The PDK used here is ASAP7 with modified .lib files: the timing, capacitance and power values were changed, while the .lef, .gds and wire RC files are unchanged. All results below are for the modified .lib, and differ from what the original PDK gives.

<file path="src/rtl/lix_skid_buf.sv">
// Two-entry elastic buffer with valid/ready handshake on both sides.
// Vacated head/skid storage is written to zero so no stale share word lingers.
module lix_skid_buf #(
    parameter int unsigned W = 32
) (
    input  logic         clk_i,
    input  logic         rst_ni,
    input  logic         i_vld,
    input  logic [W-1:0] i_x,
    output logic         o_rdy,
    output logic         o_vld,
    output logic [W-1:0] o_z,
    input  logic         i_rdy,
    input  logic         i_flush,
    output logic [1:0]   o_cnt
);

    typedef enum logic [1:0] {
        EMPTY = 2'd0,
        ONE   = 2'd1,
        FULL  = 2'd2
    } state_e;

    state_e         state_q, state_d;
    logic [W-1:0]   head_q, head_d;
    logic [W-1:0]   skid_q, skid_d;
    logic           push, pop;

    // Handshakes use the registered flags only, so i_x is ignored without push.
    assign push = i_vld & o_rdy;
    assign pop  = o_vld & i_rdy;

    always_ff @(posedge clk_i or negedge rst_ni) begin
        if (!rst_ni) begin
            state_q <= EMPTY;
            head_q  <= '0;
            skid_q  <= '0;
        end else begin
            state_q <= state_d;
            head_q  <= head_d;
            skid_q  <= skid_d;
        end
    end

    always_comb begin
        state_d = state_q;
        head_d  = head_q;
        skid_d  = skid_q;
        if (i_flush) begin
            state_d = EMPTY;
            head_d  = '0;
            skid_d  = '0;
        end else begin
            unique case (state_q)
                EMPTY: begin
                    if (push) begin
                        head_d  = i_x;
                        state_d = ONE;
                    end
                end
                ONE: begin
                    if (push && pop) begin
                        head_d = i_x;
                    end else if (push) begin
                        skid_d  = i_x;
                        state_d = FULL;
                    end else if (pop) begin
                        head_d  = '0;
                        state_d = EMPTY;
                    end
                end
                FULL: begin
                    if (pop) begin
                        head_d  = skid_q;
                        skid_d  = '0;
                        state_d = ONE;
                    end
                end
                default: begin
                    state_d = EMPTY;
                    head_d  = '0;
                    skid_d  = '0;
                end
            endcase
        end
    end

    // Status outputs decode the state register directly; no input reaches them.
    always_comb begin
        o_cnt = state_q;
        o_vld = (state_q == ONE) || (state_q == FULL);
        o_rdy = (state_q != FULL);
        o_z   = head_q;
    end

endmodule

</file>
<file path="config.mk">
export PLATFORM = asap7
export DESIGN_NAME = lix_skid_buf
export DESIGN_NICKNAME = d
export VERILOG_FILES = /design/src/rtl/lix_skid_buf.sv
export SDC_FILE = /design/constraint.sdc
export NUM_CORES = 1
export LEC_CHECK = 0
export BC_NLDM_LIB_FILES = /design/modified/asap7sc7p5t_AO_RVT_FF_nldm_211120.lib /design/modified/asap7sc7p5t_INVBUF_RVT_FF_nldm_220122.lib /design/modified/asap7sc7p5t_OA_RVT_FF_nldm_211120.lib /design/modified/asap7sc7p5t_SIMPLE_RVT_FF_nldm_211120.lib /design/modified/asap7sc7p5t_SEQ_RVT_FF_nldm_220123.lib
export BUFFER_PORTS_ARGS = -buffer_cell BUFx2_ASAP7_75t_R
export CORE_AREA = 1 1 10.9 11.1
export CORNER = BC
export CTS_CLUSTER_SIZE = 16
export DETAILED_ROUTE_END_ITERATION = 8
export DIE_AREA = 0 0 11.9 12.1
export GPL_ROUTABILITY_DRIVEN = 0
export PLACE_DENSITY = 0.84
export SKIP_LAST_GASP = 1
export SYNTH_ARGS = -nofsm -noshare
export SYNTH_HDL_FRONTEND = slang
export SYNTH_SLANG_ARGS = --single-unit
export TNS_END_PERCENT = 30
</file>
<file path="constraint.sdc">
# times in ps, capacitances in fF
create_clock -name clk_i -period 315 [get_ports clk_i]
set_input_delay 31.5 -clock clk_i [delete_from_list [all_inputs] [get_ports clk_i]]
set_output_delay 31.5 -clock clk_i [all_outputs]
set_load 0.5 [all_outputs]
</file>
<file path="asap7_excerpts/config.mk">
# Excerpt of asap7/config.mk
# The design's config.mk overrides what is set with ?=.
export DONT_USE_CELLS          = *x1p*_ASAP7* *xp*_ASAP7*
export DONT_USE_CELLS          += SDF* ICG*
export IO_PLACER_H             ?= M4
export IO_PLACER_V             ?= M5
export MIN_ROUTING_LAYER       ?= M2
export MIN_CLK_ROUTING_LAYER   ?= M4
export MAX_ROUTING_LAYER       ?= M7
</file>
<file path="asap7_excerpts/tech.lef">
# Excerpt of asap7/lef/asap7_tech_1x_201209.lef
LAYER M1
  TYPE ROUTING ;
  DIRECTION VERTICAL ;
  PITCH 0.036 ;
  WIDTH 0.018 ;
END M1
LAYER M2
  TYPE ROUTING ;
  DIRECTION HORIZONTAL ;
  WIDTH 0.018 ;
  PITCH 0.045 0.036 ;
END M2
LAYER M3
  TYPE ROUTING ;
  DIRECTION VERTICAL ;
  PITCH 0.036 ;
  WIDTH 0.018 ;
END M3
LAYER M4
  TYPE ROUTING ;
  DIRECTION HORIZONTAL ;
  PITCH 0.048 ;
  WIDTH 0.024 ;
END M4
LAYER M5
  TYPE ROUTING ;
  DIRECTION VERTICAL ;
  PITCH 0.048 ;
  WIDTH 0.024 ;
END M5
LAYER M6
  TYPE ROUTING ;
  DIRECTION HORIZONTAL ;
  PITCH 0.064 ;
  WIDTH 0.032 ;
END M6
LAYER M7
  TYPE ROUTING ;
  DIRECTION VERTICAL ;
  PITCH 0.064 ;
  WIDTH 0.032 ;
  TYPE ROUTING ;
  DIRECTION VERTICAL ;
END M7
# Excerpt of asap7/lef/asap7sc7p5t_28_R_1x_220121a.lef
SITE asap7sc7p5t
  CLASS CORE ;
  SIZE 0.054 BY 0.270 ;
END asap7sc7p5t
</file>
<file path="asap7_excerpts/setRC.tcl">
# Excerpt of asap7/setRC.tcl
# Resistance in kohm and capacitance in fF, per um of wire. Final timing uses extracted values instead.
set_layer_rc -layer M2 -resistance 4.62311E-02 -capacitance 1.84542E-01
set_layer_rc -layer M3 -resistance 3.63251E-02 -capacitance 1.53955E-01
set_layer_rc -layer M4 -resistance 2.03083E-02 -capacitance 1.89434E-01
set_layer_rc -layer M5 -resistance 1.93005E-02 -capacitance 1.71593E-01
set_layer_rc -layer M6 -resistance 1.18619E-02 -capacitance 1.76146E-01
set_layer_rc -layer M7 -resistance 1.25311E-02 -capacitance 1.47030E-01
set_wire_rc -signal -resistance 3.23151E-02 -capacitance 1.73323E-01
set_wire_rc -clock -resistance 5.13971E-02 -capacitance 1.44549E-01
</file>
<file path="asap7_excerpts/modified/cells.lib">
/* Modified .lib (not the original ASAP7 values) */
/* An excerpt, not the whole library; the values are the modified ones that the flow read. It holds,
   for a selection of cell families, the type with the most total area after synthesis of run 1.
   Some cells of the worst setup path after synthesis of run 1 are included. Some of that path's
   arcs have their delay table, with only the index points near the path's slews and loads. Of an
   arc's conditions, only those that set its delay on the path are kept. The other tables are
   samples, cut to their first index points. All files have the units and conditions of the first.
   Everything else is left out. */
/* /design/modified/asap7sc7p5t_AO_RVT_FF_nldm_211120.lib (modified) */
library (asap7sc7p5t_AO_RVT_FF_nldm_211120) {
  delay_model : table_lookup;
  capacitive_load_unit (1,ff);
  leakage_power_unit : "1pW";
  time_unit : "1ps";
  voltage_unit : "1V";
  input_threshold_pct_fall : 50;
  input_threshold_pct_rise : 50;
  nom_voltage : 0.77;
  output_threshold_pct_fall : 50;
  output_threshold_pct_rise : 50;
  slew_lower_threshold_pct_fall : 10;
  slew_lower_threshold_pct_rise : 10;
  slew_upper_threshold_pct_fall : 90;
  slew_upper_threshold_pct_rise : 90;
  lu_table_template (delay_template_7x7_x1) {
    variable_1 : input_net_transition;
    variable_2 : total_output_net_capacitance;
  }
  power_lut_template (power_template_7x7_x1) {
    variable_1 : input_transition_time;
    variable_2 : total_output_net_capacitance;
  }
  cell (AO211x2_ASAP7_75t_R) {
    area : 0.23328;
    leakage_power () {
      value : 128.478;
    }
    pin (Y) {
      direction : output;
      function : "(A1 * A2) + (B) + (C)";
      timing () {
        related_pin : "B";
        timing_sense : positive_unate;
        timing_type : combinational;
        when : "(A1 * !A2 * !C)";
        cell_rise (delay_template_7x7_x1) {
          index_1 ("5, 10");
          index_2 ("1.44, 2.88, 5.76, 11.52");
          values ( \
            "13.0196, 14.9345, 18.203, 24.1496", \
            "14.0756, 15.9865, 19.2473, 25.1981" \
          );
        }
      }
      internal_power () {
        related_pin : "C";
        when : "(!A1 * !A2 * !B)";
        rise_power (power_template_7x7_x1) {
          index_1 ("5, 10, 20");
          index_2 ("1.44, 2.88, 5.76");
          values ( \
            "0.238411, 0.25012, 0.264565", \
            "0.224609, 0.235461, 0.249885", \
            "0.212175, 0.219265, 0.230158" \
          );
        }
      }
    }
    pin (A1) {
      direction : input;
      capacitance : 0.98905;
      rise_capacitance : 0.973634;
      fall_capacitance : 0.98905;
    }
    pin (A2) {
      direction : input;
      capacitance : 0.937217;
      rise_capacitance : 0.928316;
      fall_capacitance : 0.937217;
    }
    pin (B) {
      direction : input;
      capacitance : 0.894746;
      rise_capacitance : 0.879583;
      fall_capacitance : 0.894746;
    }
    pin (C) {
      direction : input;
      capacitance : 0.934624;
      rise_capacitance : 0.934624;
      fall_capacitance : 0.932635;
    }
  }
}
/* /design/modified/asap7sc7p5t_INVBUF_RVT_FF_nldm_220122.lib (modified) */
library (asap7sc7p5t_INVBUF_RVT_FF_nldm_211120) {
  lu_table_template (delay_template_7x7_x1) {
    variable_1 : input_net_transition;
    variable_2 : total_output_net_capacitance;
  }
  cell (BUFx2_ASAP7_75t_R) {
    area : 0.0729;
    leakage_power () {
      value : 172.218;
    }
    pin (Y) {
      direction : output;
      function : "A";
    }
    pin (A) {
      direction : input;
      capacitance : 0.732843;
      rise_capacitance : 0.732843;
      fall_capacitance : 0.732417;
    }
  }
  cell (BUFx6f_ASAP7_75t_R) {
    area : 0.1458;
    pin (Y) {
      direction : output;
      function : "A";
      timing () {
        related_pin : "A";
        timing_sense : positive_unate;
        timing_type : combinational;
        cell_fall (delay_template_7x7_x1) {
          index_1 ("20, 40");
          index_2 ("11.52, 23.04");
          values ( \
            "11.4373, 14.1044", \
            "13.9843, 16.709" \
          );
        }
      }
    }
    pin (A) {
      direction : input;
      capacitance : 1.69311;
      rise_capacitance : 1.69311;
      fall_capacitance : 1.68862;
    }
  }
  cell (INVx1_ASAP7_75t_R) {
    area : 0.04374;
    leakage_power () {
      value : 50.8813;
    }
    pin (Y) {
      direction : output;
      function : "!A";
      timing () {
        related_pin : "A";
        timing_sense : negative_unate;
        timing_type : combinational;
        cell_rise (delay_template_7x7_x1) {
          index_1 ("5, 10, 20");
          index_2 ("0.72, 1.44, 2.88");
          values ( \
            "2.88291, 3.9791, 6.12562", \
            "3.70332, 4.91255, 7.04939", \
            "4.86435, 6.47058, 9.00161" \
          );
        }
      }
    }
    pin (A) {
      direction : input;
      capacitance : 0.834134;
      rise_capacitance : 0.834087;
      fall_capacitance : 0.834134;
    }
  }
}
/* /design/modified/asap7sc7p5t_OA_RVT_FF_nldm_211120.lib (modified) */
library (asap7sc7p5t_OA_RVT_FF_nldm_211120) {
  lu_table_template (delay_template_7x7_x1) {
    variable_1 : input_net_transition;
    variable_2 : total_output_net_capacitance;
  }
  power_lut_template (power_template_7x7_x1) {
    variable_1 : input_transition_time;
    variable_2 : total_output_net_capacitance;
  }
  cell (OAI21x1_ASAP7_75t_R) {
    area : 0.11664;
    leakage_power () {
      value : 162.087;
    }
    pin (Y) {
      direction : output;
      function : "(!A1 * !A2) + (!B)";
      timing () {
        related_pin : "A1";
        timing_sense : negative_unate;
        timing_type : combinational;
        cell_rise (delay_template_7x7_x1) {
          index_1 ("5, 10");
          index_2 ("0.72, 1.44, 2.88");
          values ( \
            "6.93793, 8.68144, 12.0548", \
            "8.30786, 10.024, 13.4077" \
          );
        }
      }
      internal_power () {
        related_pin : "B";
        when : "(!A1 * A2)";
        rise_power (power_template_7x7_x1) {
          index_1 ("5, 10");
          index_2 ("0.72, 1.44");
          values ( \
            "0.372115, 0.37931", \
            "0.363494, 0.367836" \
          );
        }
      }
    }
    pin (A1) {
      direction : input;
      capacitance : 1.31356;
      rise_capacitance : 1.31356;
      fall_capacitance : 1.29842;
    }
    pin (A2) {
      direction : input;
      capacitance : 1.14366;
      rise_capacitance : 1.14227;
      fall_capacitance : 1.14366;
    }
    pin (B) {
      direction : input;
      capacitance : 1.46162;
      rise_capacitance : 1.46097;
      fall_capacitance : 1.46162;
    }
  }
}
/* /design/modified/asap7sc7p5t_SIMPLE_RVT_FF_nldm_211120.lib (modified) */
library (asap7sc7p5t_SIMPLE_RVT_FF_nldm_250407) {
  lu_table_template (delay_template_7x7) {
    variable_1 : input_net_transition;
    variable_2 : total_output_net_capacitance;
  }
  cell (AND2x4_ASAP7_75t_R) {
    area : 0.1458;
    cell_leakage_power : 197.406;
    leakage_power () {
      value : 197.406;
    }
    pin (Y) {
      direction : output;
      function : "(A * B)";
      timing () {
        related_pin : "B";
        timing_sense : positive_unate;
        timing_type : combinational;
        cell_rise (delay_template_7x7) {
          index_1 ("5, 10");
          index_2 ("2.88, 5.76");
          values ( \
            "8.42952, 9.92712", \
            "9.30378, 10.799" \
          );
        }
      }
    }
    pin (A) {
      direction : input;
      capacitance : 1.13957;
      rise_capacitance : 1.13957;
      fall_capacitance : 1.11674;
    }
    pin (B) {
      direction : input;
      capacitance : 1.09817;
      rise_capacitance : 1.09622;
      fall_capacitance : 1.09817;
    }
  }
  cell (NAND2x1_ASAP7_75t_R) {
    area : 0.08748;
    cell_leakage_power : 122.678;
    leakage_power () {
      value : 122.678;
    }
    pin (Y) {
      direction : output;
      function : "(!A) + (!B)";
      timing () {
        related_pin : "A";
        timing_sense : negative_unate;
        timing_type : combinational;
        cell_rise (delay_template_7x7) {
          index_1 ("5, 10, 20");
          index_2 ("0.72, 1.44, 2.88");
          values ( \
            "7.057, 8.87905, 12.4209", \
            "8.54852, 10.3815, 13.9474", \
            "11.1878, 13.3687, 17.0752" \
          );
        }
      }
    }
    pin (A) {
      direction : input;
      capacitance : 1.25162;
      rise_capacitance : 1.25162;
      fall_capacitance : 1.21256;
    }
    pin (B) {
      direction : input;
      capacitance : 1.25344;
      rise_capacitance : 1.25157;
      fall_capacitance : 1.25344;
    }
  }
  cell (NOR2x1_ASAP7_75t_R) {
    area : 0.08748;
    cell_leakage_power : 65.1395;
    leakage_power () {
      value : 65.1395;
    }
    pin (Y) {
      direction : output;
      function : "(!A * !B)";
      timing () {
        related_pin : "A";
        timing_sense : negative_unate;
        timing_type : combinational;
        cell_rise (delay_template_7x7) {
          index_1 ("5, 10");
          index_2 ("0.72, 1.44, 2.88");
          values ( \
            "3.91273, 5.00209, 7.13275", \
            "4.61554, 5.73967, 7.88099" \
          );
        }
      }
    }
    pin (A) {
      direction : input;
      capacitance : 1.24196;
      rise_capacitance : 1.20013;
      fall_capacitance : 1.24196;
    }
    pin (B) {
      direction : input;
      capacitance : 1.25878;
      rise_capacitance : 1.25878;
      fall_capacitance : 1.25654;
    }
  }
  cell (OR5x1_ASAP7_75t_R) {
    area : 0.11664;
    cell_leakage_power : 113.743;
    leakage_power () {
      value : 113.743;
    }
    pin (Y) {
      direction : output;
      function : "(A) + (B) + (C) + (D) + (E)";
      timing () {
        related_pin : "A";
        timing_sense : positive_unate;
        timing_type : combinational;
        cell_rise (delay_template_7x7) {
          index_1 ("5, 10");
          index_2 ("0.72, 1.44");
          values ( \
            "9.23385, 10.8836", \
            "10.4039, 12.0535" \
          );
        }
      }
    }
    pin (A) {
      direction : input;
      capacitance : 0.5333;
      rise_capacitance : 0.5333;
      fall_capacitance : 0.53151;
    }
    pin (B) {
      direction : input;
      capacitance : 0.491129;
      rise_capacitance : 0.480419;
      fall_capacitance : 0.491129;
    }
    pin (C) {
      direction : input;
      capacitance : 0.489246;
      rise_capacitance : 0.478015;
      fall_capacitance : 0.489246;
    }
    pin (D) {
      direction : input;
      capacitance : 0.489627;
      rise_capacitance : 0.477525;
      fall_capacitance : 0.489627;
    }
    pin (E) {
      direction : input;
      capacitance : 0.52795;
      rise_capacitance : 0.515077;
      fall_capacitance : 0.52795;
    }
  }
  cell (TIEHIx1_ASAP7_75t_R) {
    area : 0.04374;
    cell_leakage_power : 1.26268;
    leakage_power () {
      value : 1.26268;
    }
    pin (H) {
      direction : output;
      function : "1";
    }
  }
  cell (XOR2x2_ASAP7_75t_R) {
    area : 0.16038;
    cell_leakage_power : 201.882;
    leakage_power () {
      value : 201.882;
    }
    pin (Y) {
      direction : output;
      function : "(A * !B) + (!A * B)";
      timing () {
        related_pin : "A";
        timing_sense : non_unate;
        timing_type : combinational;
        cell_rise (delay_template_7x7) {
          index_1 ("5, 10");
          index_2 ("1.44, 2.88");
          values ( \
            "16.4296, 18.2684", \
            "17.4733, 19.315" \
          );
        }
      }
    }
    pin (A) {
      direction : input;
      capacitance : 1.34437;
      rise_capacitance : 1.24027;
      fall_capacitance : 1.34437;
    }
    pin (B) {
      direction : input;
      capacitance : 1.46035;
      rise_capacitance : 1.46035;
      fall_capacitance : 1.45152;
    }
  }
}
/* /design/modified/asap7sc7p5t_SEQ_RVT_FF_nldm_220123.lib (modified) */
library (asap7sc7p5t_SEQ_RVT_FF_nldm_220123) {
  lu_table_template (delay_template_7x7) {
    variable_1 : input_net_transition;
    variable_2 : total_output_net_capacitance;
  }
  power_lut_template (passive_power_template_7x1) {
    variable_1 : input_transition_time;
  }
  cell (DFFASRHQNx1_ASAP7_75t_R) {
    area : 0.37908;
    leakage_power () {
      value : 192.578;
    }
    pin (QN) {
      direction : output;
      function : "IQN";
      timing () {
        related_pin : "CLK";
        timing_sense : non_unate;
        timing_type : rising_edge;
        cell_rise (delay_template_7x7) {
          index_1 ("5, 10, 20");
          index_2 ("0.72, 1.44, 2.88");
          values ( \
            "19.9497, 21.8569, 25.0049", \
            "20.7679, 22.6805, 25.83", \
            "22.2301, 24.143, 27.2922" \
          );
        }
      }
    }
    pin (CLK) {
      direction : input;
      capacitance : 0.674224;
      rise_capacitance : 0.674224;
      fall_capacitance : 0.673964;
      internal_power () {
        when : "(!D * !RESETN * !SETN * !QN)";
        rise_power (passive_power_template_7x1) {
          index_1 ("5, 10");
          values ( \
            "0.34119, 0.336253" \
          );
        }
      }
    }
    pin (D) {
      direction : input;
      capacitance : 0.835395;
      rise_capacitance : 0.835395;
      fall_capacitance : 0.831485;
    }
    pin (RESETN) {
      direction : input;
      capacitance : 1.0759;
      rise_capacitance : 1.0759;
      fall_capacitance : 1.07241;
    }
    pin (SETN) {
      direction : input;
      capacitance : 1.56038;
      rise_capacitance : 1.55723;
      fall_capacitance : 1.56038;
    }
    ff (IQN,IQNN) {
      clear : "!SETN";
      clocked_on : "CLK";
      next_state : "!D";
      preset : "!RESETN";
    }
  }
}
</file>
The following results are with the modified .lib, not the original.
Cells and area after synthesis of run 1, for the excerpt's cell types

Cells by type:

| cell                          | number | area (um^2) |
|---|---|---|
| DFFASRHQNx1                   | 66     | 25.019 |
| AO211x2                       | 33     | 7.698 |
| OAI21x1                       | 64     | 7.465 |
| OR5x1                         | 32     | 3.732 |
| INVx1                         | 67     | 2.931 |
| BUFx2                         | 27     | 1.968 |
| BUFx6f                        | 7      | 1.021 |
| NAND2x1                       | 5      | 0.437 |
| XOR2x2                        | 1      | 0.160 |
| AND2x4                        | 1      | 0.146 |
| NOR2x1                        | 1      | 0.087 |
| TIEHIx1                       | 1      | 0.044 |
| types not in the excerpt (10) | 51     | 6.532 |
| all cells                     | 356    | 57.241 |

Worst setup path after synthesis of run 1, arc by arc

OpenSTA, ideal clock, no wires.

Path kind: input to register
Arrival at the input port: 31.5 ps

Arc by arc:

| cell    | pins  | edge in and out | slew at the input (ps) | fanout | load (fF) | arc delay (ps) | arrival at the output (ps) |
|---|---|---|---|---|---|---|---|
| BUFx6f  | A->Y  | rise->rise      | 0.0                    | 8      | 7.99      | 6.9            | 38.4 |
| AND2x4  | B->Y  | rise->rise      | 6.2                    | 1      | 0.88      | 7.6            | 46.0 |
| AO211x2 | B->Y  | rise->rise      | 3.4                    | 6      | 5.37      | 17.4           | 63.4 |
| AOI21x1 | A1->Y | rise->fall      | 15.7                   | 5      | 7.66      | 17.6           | 81.0 |
| BUFx6f  | A->Y  | fall->fall      | 29.1                   | 10     | 12.98     | 12.9           | 93.9 |
| OAI21x1 | A1->Y | fall->rise      | 8.3                    | 1      | 0.84      | 8.1            | 102.0 |

Arrival: 102.0 ps
Data required time: 306.9 ps
Path slack: 204.9 ps

The following results are with the modified .lib, not the original.
==> results of run 1 <==
## worst max-delay path, stage by stage, from the launching register on
cell	delay, ps
DFFASRHQNx1	67
INVx3	9
OR3x1	55
OA22x2	33
OAI21x1	9
## area by class of cell
type	count	area share
multi-input combinational	182	0.3886
tap	74	0.03261
inverter	68	0.04538
tie	66	0.04362
timing repair buffer	78	0.08724
clock buffer	16	0.02445
sequential	66	0.3781
## power breakdown
group	switching (W)	internal [W]	leakage (nW)
registers	0.0000212	0.000229	6.94
logic	0.0000952	0.0000719	29.8
clock network	0.000139	0.000160	2.37
## metal layers
layer,track usage,share of wire
M3,0.2049,0.52
M6,0,0
M2,0.2206,0.34
M4,0.03274,0.11
M7,0,0
M5,0.02899,0.030
## state kept, by name (all words and copies together) (netlist names)
register	flops
o_cnt	2
skid_q	32
o_z	32
## placed cells by master, fill, tap and decap left out, types with 3 or more instances in the layout
cell / netlist / layout
AO21x1: 3 / 3
OR3x1: 4 / 4
BUFx4f: 0 / 3
NAND2x1: 5 / 5
INVx1: 67 / 67
OAI21x1: 64 / 64
BUFx3: 3 / 6
AO211x2: 33 / 33
OA22x2: 32 / 32
TIEHIx1: 1 / 66
DFFASRHQNx1: 66 / 66
OR5x1: 32 / 32
BUFx2: 27 / 83
## metrics by stage
| stage | util | area (um^2) | worst slack [ps] |
|---|---|---|---|
| 6_report | 0.6740 | 66.18 | 113.9 |
| 5_1_grt | 0.6740 | 66.18 | 111.0 |
| 4_1_cts | 0.6740 | 66.18 | 125.2 |
| 3_5_place_dp | 0.6576 | 64.56 | 127.4 |
| 3_3_place_gp | 0.6576 | 64.56 | 129.2 |
| 2_1_floorplan | - | 60.08 | 204.9 |
## kinds of logic (layout without fill, tap and decap cells)
family	count (synthesis)	count (layout)	share of synthesized area
AO/OA/AOI/OAI	137	137	0.3617
XOR/XNOR	1	1	0.002802
buffers and inverters	107	162	0.1128
flip-flops	66	66	0.4371
other	1	66	0.0007641
AND/OR/NAND/NOR	44	44	0.08482
## worst max path at each step
stage	startpoint	end	slack, ps	depth (start not counted)
global placement	o_cnt[0]	o_z[29]	129	4
global route	o_cnt[0]	o_z[16]	111	4
finish	o_cnt[0]	o_z[16]	114	4
floorplan	i_vld	o_z[0]	205	6
detailed placement	o_cnt[0]	o_z[25]	127	4
CTS	o_cnt[0]	o_z[0]	125	4
==> impl_metrics.prom, run 1 <==
# TYPE chip_impl_metric gauge
chip_impl_info{name="ys.flop_type",value="DFFASRHQNx1"} 1
chip_impl_metric{name="critPathMaxFanout",unit=""} 40
chip_impl_metric{name="clock_sink_count",unit=""} 66
chip_impl_metric{name="initial_cell_density_of_the_core",unit=""} 0.5830
chip_impl_metric{name="worstPathArrival",unit="ps"} 219
chip_impl_metric{name="final_setup_violation_count",unit=""} 0
chip_impl_metric{name="reg_to_reg_slack_setup",unit="ps"} 114
chip_impl_metric{name="synth_warnings",unit=""} 1
chip_impl_info{name="endpoint_kind",value="flip-flop"} 1
chip_impl_metric{name="maxSlewHeadroom",unit=""} 0.3341
chip_impl_info{name="timing.rr.end",value="o_z[16]"} 1
chip_impl_metric{name="grt_pass1_vias",unit=""} 3923
chip_impl_metric{name="die_height",unit="um"} 12.10
chip_impl_metric{name="yosys_register_bits",unit=""} 66
chip_impl_metric{name="final_period_minus_worst_setup_slack",unit="ps"} 201.1
chip_impl_info{name="regToRegStartpoint",value="o_cnt[0]"} 1
chip_impl_metric{name="areaGrowthSynthToFinish",unit="%"} 15.61
chip_impl_metric{name="route.layer.m2.wl",unit="um"} 391
chip_impl_metric{name="routed_wire_length_per_instance",unit="um"} 2.091
chip_impl_metric{name="clk_transition_reported_paths",unit="ps"} 16
chip_impl_info{name="yosys-top-cells-count",value="INVx1 (67), DFFASRHQNx1 (66), OAI21x1 (64)"} 1
chip_impl_metric{name="buffers_inserted_during_post_cts_setup_optimization",unit=""} 0
chip_impl_metric{name="ir_drop",unit="mV"} 4.163
chip_impl_metric{name="post_synth_num_cell_types",unit=""} 22
chip_impl_info{name="hold_path_end",value="o_cnt[1]"} 1
chip_impl_metric{name="max_capacitance_violation_count",unit=""} 0
chip_impl_metric{name="wire_length_on_m3",unit="um"} 595
chip_impl_metric{name="grt_start_max_net_pins",unit=""} 67
chip_impl_info{name="synth_area_leaders",value="DFFASRHQNx1 (44%), AO211x2 (13%), OAI21x1 (13%), OA22x2 (8.2%), OR5x1 (6.5%)"} 1
chip_impl_metric{name="detailed_place_hpwl",unit="um"} 735.8
chip_impl_metric{name="ant_nets",unit=""} 0
chip_impl_metric{name="route.detailed.vias_per_inst",unit=""} 7.182
chip_impl_metric{name="fin_cells",unit=""} 550
chip_impl_metric{name="grt_overall_usage",unit=""} 0.09931
chip_impl_info{name="clock_tree_from_tritoncts",value="done"} 1
chip_impl_metric{name="wl_m4",unit="um"} 127
chip_impl_metric{name="drt-total-wl",unit="mm"} 1.150
chip_impl_metric{name="drt_first_iter_violations",unit=""} 100
chip_impl_metric{name="max_freq",unit="GHz"} 4.972
chip_impl_metric{name="ctsResizeCount",unit=""} 0
chip_impl_metric{name="place.port_buffers",unit=""} 72
chip_impl_metric{name="sequential_area",unit="um^2"} 25.02
chip_impl_info{name="clk_root_buffer_cell",value="BUFx2"} 1
chip_impl_metric{name="static-leakage-power",unit="nW"} 39.07
chip_impl_metric{name="post_place_cells",unit=""} 534
chip_impl_metric{name="finalSetupTns",unit="ps"} 0
chip_impl_metric{name="syn_area",unit="um^2"} 57.24
chip_impl_metric{name="count_of_nets_after_finishing",unit=""} 508
chip_impl_metric{name="final_max_slew_violation_count",unit=""} 0
chip_impl_metric{name="floorplan.core_area",unit="um^2"} 98.18
chip_impl_info{name="synthDominantAreaCellType",value="DFFASRHQNx1"} 1
chip_impl_metric{name="layout.filler_cells",unit=""} 507
chip_impl_metric{name="timing.reg2reg.worst_path_depth",unit=""} 4
chip_impl_info{name="min_delay_startpoint",value="i_rdy"} 1
chip_impl_metric{name="die_area",unit="um^2"} 144.0
chip_impl_metric{name="yosys.area.top_type_share",unit=""} 0.4371
chip_impl_metric{name="numCtsBuffers",unit=""} 9
chip_impl_metric{name="drtPass1Iterations",unit=""} 4
chip_impl_metric{name="floorplan.io_pins",unit=""} 73
chip_impl_metric{name="min_delay_path_depth",unit=""} 2
chip_impl_metric{name="layout_cell_share_with_drive_strength_beyond_1",unit=""} 0.3466
chip_impl_metric{name="multi_input_area",unit="um^2"} 25.72
chip_impl_metric{name="report.power.total",unit="W"} 0.0007158
chip_impl_metric{name="ys_async_sr_fraction",unit=""} 1.000
chip_impl_info{name="grt_setup_unrepaired",value="false"} 1
chip_impl_metric{name="hold_violations",unit=""} 0
chip_impl_metric{name="drc_errors",unit=""} 0
chip_impl_info{name="outcome",value="finished, final reports clean"} 1
chip_impl_metric{name="synth_sequential_area_ratio",unit=""} 0.4371
chip_impl_metric{name="clock_latency",unit="ps"} 27
chip_impl_metric{name="grt_overflow",unit=""} 0
chip_impl_metric{name="post_synth.cell_area_avg",unit="um^2"} 0.1608
chip_impl_metric{name="die_width",unit="um"} 11.90
chip_impl_metric{name="finalHoldWorstSlack",unit="ps"} 15.21
chip_impl_metric{name="postSynthCellCount",unit=""} 356
chip_impl_metric{name="ctsHoldBuffers",unit=""} 0
chip_impl_info{name="critical_path.startpoint_type",value="flip-flop"} 1
chip_impl_metric{name="worstMarginPinSlew",unit="ps"} 213.1
chip_impl_info{name="crit_type",value="flip-flop to flip-flop"} 1
chip_impl_metric{name="grt_first_pass_wirelength",unit="mm"} 1.863
chip_impl_metric{name="htree_num_levels",unit=""} 3
chip_impl_metric{name="row_count",unit=""} 37
chip_impl_info{name="type_of_the_tightest_min_delay_check",value="primary input to flip-flop"} 1
chip_impl_metric{name="crit_share_post_route",unit=""} 0.6385
chip_impl_metric{name="n_antenna_cell",unit=""} 0
chip_impl_info{name="synth.most_common_cell",value="INVx1"} 1
chip_impl_metric{name="fin_skew",unit="ps"} 2.664
chip_impl_metric{name="num_vias",unit=""} 3950
chip_impl_metric{name="cts_max_path_buffers",unit=""} 2
chip_impl_metric{name="pwr_dens",unit="mW/mm^2"} 10820
chip_impl_metric{name="critical_path_required",unit="ps"} 332
(Power assumes the default switching activity.)
==> run 2, diff against run 1 <==
ABC_AREA = 1   (was not set)
CORE_AREA = 1 1 12.8 13   (was 1 1 10.9 11.1)
DIE_AREA = 0 0 13.8 14   (was 0 0 11.9 12.1)
PLACE_DENSITY = 0.79   (was 0.84)
clock period = 170 ps   (was 315 ps; I/O delays follow)
The following results are with the modified .lib, not the original.
==> run 2 against run 1 <==
Against the previous run:
- worst setup slack got worse by 88 ps
- cell count grew 46%
- global-route usage fell by 1.5 points
- clock power grew 110%
- critical path type unchanged
==> impl_metrics.prom, run 2 <==
# TYPE chip_impl_metric gauge
chip_impl_info{name="outcome",value="finished, final reports clean"} 1
chip_impl_metric{name="postSynthCellCount",unit=""} 580
chip_impl_info{name="yosys-top-cells-count",value="NOR2x1 (107), INVx1 (104), DFFASRHQNx1 (66)"} 1
chip_impl_info{name="grt_setup_unrepaired",value="false"} 1
chip_impl_info{name="synth_comb_area_leader",value="simple AND/OR/NAND/NOR gates"} 1
chip_impl_metric{name="synthXorXnorAreaFrac",unit=""} 0
chip_impl_metric{name="grt_overall_usage",unit=""} 0.08424
chip_impl_metric{name="final_critical_path_setup_slack",unit="ps"} 26.35
chip_impl_metric{name="drt_first_iter_violations",unit=""} 60
chip_impl_metric{name="routed_wire_length_per_instance",unit="um"} 1.575
chip_impl_metric{name="combPwrFrac",unit=""} 0.518
chip_impl_metric{name="synth-adder-area-share",unit=""} 0
chip_impl_info{name="crit_type",value="flip-flop to flip-flop"} 1
chip_impl_metric{name="buffers_inserted_during_post_cts_setup_optimization",unit=""} 0
chip_impl_metric{name="worstMarginPinSlew",unit="ps"} 110.4
chip_impl_metric{name="layout_cell_share_with_drive_strength_beyond_1",unit=""} 0.3291
chip_impl_metric{name="grt_first_pass_wirelength",unit="mm"} 2.111
chip_impl_metric{name="static-leakage-power",unit="nW"} 60.82
chip_impl_info{name="synth.most_common_cell",value="NOR2x1"} 1
chip_impl_metric{name="power.share.sequential",unit=""} 0.277
chip_impl_metric{name="synth_warnings",unit=""} 1
chip_impl_metric{name="place.port_buffers",unit=""} 72
chip_impl_metric{name="clk_transition_reported_paths",unit="ps"} 11
chip_impl_metric{name="worstPathArrival",unit="ps"} 162
chip_impl_metric{name="critical_path_required",unit="ps"} 188
chip_impl_metric{name="drt-total-wl",unit="mm"} 1.263
chip_impl_metric{name="clock_sink_count",unit=""} 66
chip_impl_metric{name="synthSimpleGateAreaFrac",unit=""} 0.4605
chip_impl_metric{name="post_synth.cell_area_avg",unit="um^2"} 0.1267
chip_impl_metric{name="grt_start_max_net_pins",unit=""} 51
chip_impl_metric{name="final_setup_violation_count",unit=""} 0
chip_impl_metric{name="yosys.area.top_type_share",unit=""} 0.3403
chip_impl_metric{name="clockPowerShare",unit=""} 0.205
chip_impl_metric{name="placed_area",unit="um^2"} 81.79
chip_impl_metric{name="floorplan.core_area",unit="um^2"} 139.9
chip_impl_metric{name="dp_slack",unit="ps"} 31.64
chip_impl_metric{name="floorplan.io_pins",unit=""} 73
chip_impl_metric{name="ys_async_sr_fraction",unit=""} 1.000
chip_impl_metric{name="synth_compound_area_frac",unit=""} 0.05633
chip_impl_info{name="final_common_cell",value="NOR2x1"} 1
chip_impl_metric{name="die_height",unit="um"} 14
chip_impl_metric{name="htree_num_levels",unit=""} 3
chip_impl_info{name="type_of_the_tightest_min_delay_check",value="primary input to async pin"} 1
chip_impl_metric{name="detailed_place_hpwl",unit="um"} 903.5
chip_impl_metric{name="power.internal",unit="W"} 0.001745
chip_impl_metric{name="yosys_register_bits",unit=""} 66
chip_impl_metric{name="global_route.usage.m4",unit=""} 0.02358
chip_impl_metric{name="fin_skew",unit="ps"} 1.673
chip_impl_metric{name="post_synth_num_cell_types",unit=""} 27
chip_impl_metric{name="n_antenna_cell",unit=""} 0
chip_impl_info{name="ys.flop_type",value="DFFASRHQNx1"} 1
chip_impl_metric{name="initial_cell_density_of_the_core",unit=""} 0.5256
chip_impl_metric{name="final_period_minus_worst_setup_slack",unit="ps"} 143.7
chip_impl_metric{name="die_width",unit="um"} 13.80
chip_impl_metric{name="net-switching-power",unit="W"} 0.001352
chip_impl_metric{name="netSwitchingFraction",unit=""} 0.4366
chip_impl_metric{name="grt_pass1_vias",unit=""} 4643
chip_impl_metric{name="postLayoutCellArea",unit="um^2"} 83.75
chip_impl_info{name="synth_area_leaders",value="DFFASRHQNx1 (34%), NOR2x1 (13%), NOR2x2 (12%), NOR3x1 (7.2%), INVx1 (6.2%)"} 1
chip_impl_metric{name="clock_latency",unit="ps"} 27
chip_impl_info{name="endpoint_kind",value="flip-flop"} 1
chip_impl_info{name="clk_root_buffer_cell",value="BUFx4"} 1
chip_impl_metric{name="syn_area",unit="um^2"} 73.51
chip_impl_metric{name="final_max_slew_violation_count",unit=""} 0
chip_impl_metric{name="maxSlewHeadroom",unit=""} 0.6550
chip_impl_metric{name="hold_violations",unit=""} 0
chip_impl_metric{name="synth_sequential_area_ratio",unit=""} 0.3403
chip_impl_info{name="critical_path.startpoint_type",value="flip-flop"} 1
chip_impl_info{name="synthDominantAreaCellType",value="DFFASRHQNx1"} 1
chip_impl_info{name="most-common-layout-cells",value="NOR2x1 (107), INVx1 (104), BUFx2 (75), DFFASRHQNx1 (66), TIEHIx1 (66)"} 1
chip_impl_metric{name="route.detailed.vias_per_inst",unit=""} 5.949
chip_impl_metric{name="numCtsBuffers",unit=""} 9
chip_impl_metric{name="count_of_nets_after_finishing",unit=""} 746
chip_impl_metric{name="finalCoreUtilization",unit=""} 0.5988
chip_impl_metric{name="max_freq",unit="GHz"} 6.961
chip_impl_metric{name="drtPass1Iterations",unit=""} 4
chip_impl_metric{name="ir_drop",unit="mV"} 10.56
chip_impl_metric{name="drc_errors",unit=""} 0
chip_impl_metric{name="row_count",unit=""} 44
chip_impl_metric{name="num_vias",unit=""} 4771
chip_impl_metric{name="crit_share_post_route",unit=""} 0.8450
chip_impl_metric{name="pwr_dens",unit="mW/mm^2"} 36980
chip_impl_metric{name="global_route.usage.m2",unit=""} 0.1793
chip_impl_metric{name="max_capacitance_violation_count",unit=""} 0
chip_impl_info{name="globalRoute.busiestLayer",value="M2"} 1
chip_impl_metric{name="die_area",unit="um^2"} 193.2
chip_impl_metric{name="grt_overflow",unit=""} 0
chip_impl_metric{name="cts_max_path_buffers",unit=""} 2
chip_impl_metric{name="areaGrowthSynthToFinish",unit="%"} 13.92
chip_impl_metric{name="ant_nets",unit=""} 0
chip_impl_metric{name="grtUsagem3",unit=""} 0.1772
chip_impl_metric{name="finalSetupTns",unit="ps"} 0
chip_impl_info{name="clock_tree_from_tritoncts",value="done"} 1
chip_impl_metric{name="critPathMaxFanout",unit=""} 39
==> run 2: power by group through the flow <==
| stage | clock network (W) | logic, W | registers, W |
|---|---|---|---|
| finish | 0.000636 | 0.00160 | 0.000857 |
| global route | 0.000663 | 0.00167 | 0.000866 |
| detailed placement | 0 | 0.00161 | 0.000868 |
| CTS | 0.000642 | 0.00161 | 0.000858 |
| floorplan | 0 | 0.00149 | 0.000847 |
| global placement | 0 | 0.00159 | 0.000866 |
==> run 2: final cells by class <==
| type | count | area, um^2 |
|---|---|---|
| clock buffers | 16 | 1.881 |
| fillers | 765 | 56.10 |
| inverters | 138 | 6.619 |
| multi-input cells | 341 | 38.00 |
| flip-flops and latches | 66 | 25.02 |
| well taps | 88 | 2.566 |
| tie cells | 66 | 2.887 |
| repair buffers | 87 | 6.780 |
==> run 2: kinds of logic after synthesis <==
family	count (synthesis)
compound gates	35
buf+inv	172
flops	66
other cells	1
simple gates	306
==> run 2: what timing repair did <==
| action | CTS | global route |
|---|---|---|
| endpoints found under the hold margin | 9 | 0 |
| hold buffers | 1 | 0 |
| resized for setup | 0 | 0 |
==> run 2: critical path, cell delays in order, from the launching register on <==
cell and delay (ps):
DFFASRHQNx1 34, INVx3 9, BUFx3 16, AND3x1 20, OAI21x1 10, NOR2x2 6, NOR2x1 5, INVx2 3
==> run 2: final timing paths <==
kind,start,to,slack [ps],cells after the start
min in group clk_i,i_x[13],skid_q[13],8,4
min reg2reg,skid_q[22],skid_q[22],27,3
max in group asynchronous,rst_ni,skid_q[12],121,3
max,o_cnt[1],o_z[28],26,7
min,rst_ni,skid_q[29],2,2
max reg2reg,o_cnt[1],o_z[28],26,7
==> run 2: per-layer routing <==
| layer | wire length, um | vias to the layer above |
|---|---|---|
| M2 | 471 | 2613 |
| M6 | 0 | 0 |
| M5 | 46 | 0 |
| M1 | - | 1875 |
| M7 | 0 | - |
| M3 | 645 | 221 |
| M4 | 99 | 62 |
==> run 2: through the flow <==
stage          power [W]  hold slack (ps)  cells
2_1_floorplan   0.002337            7.872    645
3_3_place_gp    0.002452            25.16    785
3_5_place_dp    0.002474            24.73    785
4_1_cts         0.003112            2.634    802
5_1_grt         0.003201            3.056    802
6_report        0.003097            2.127    802
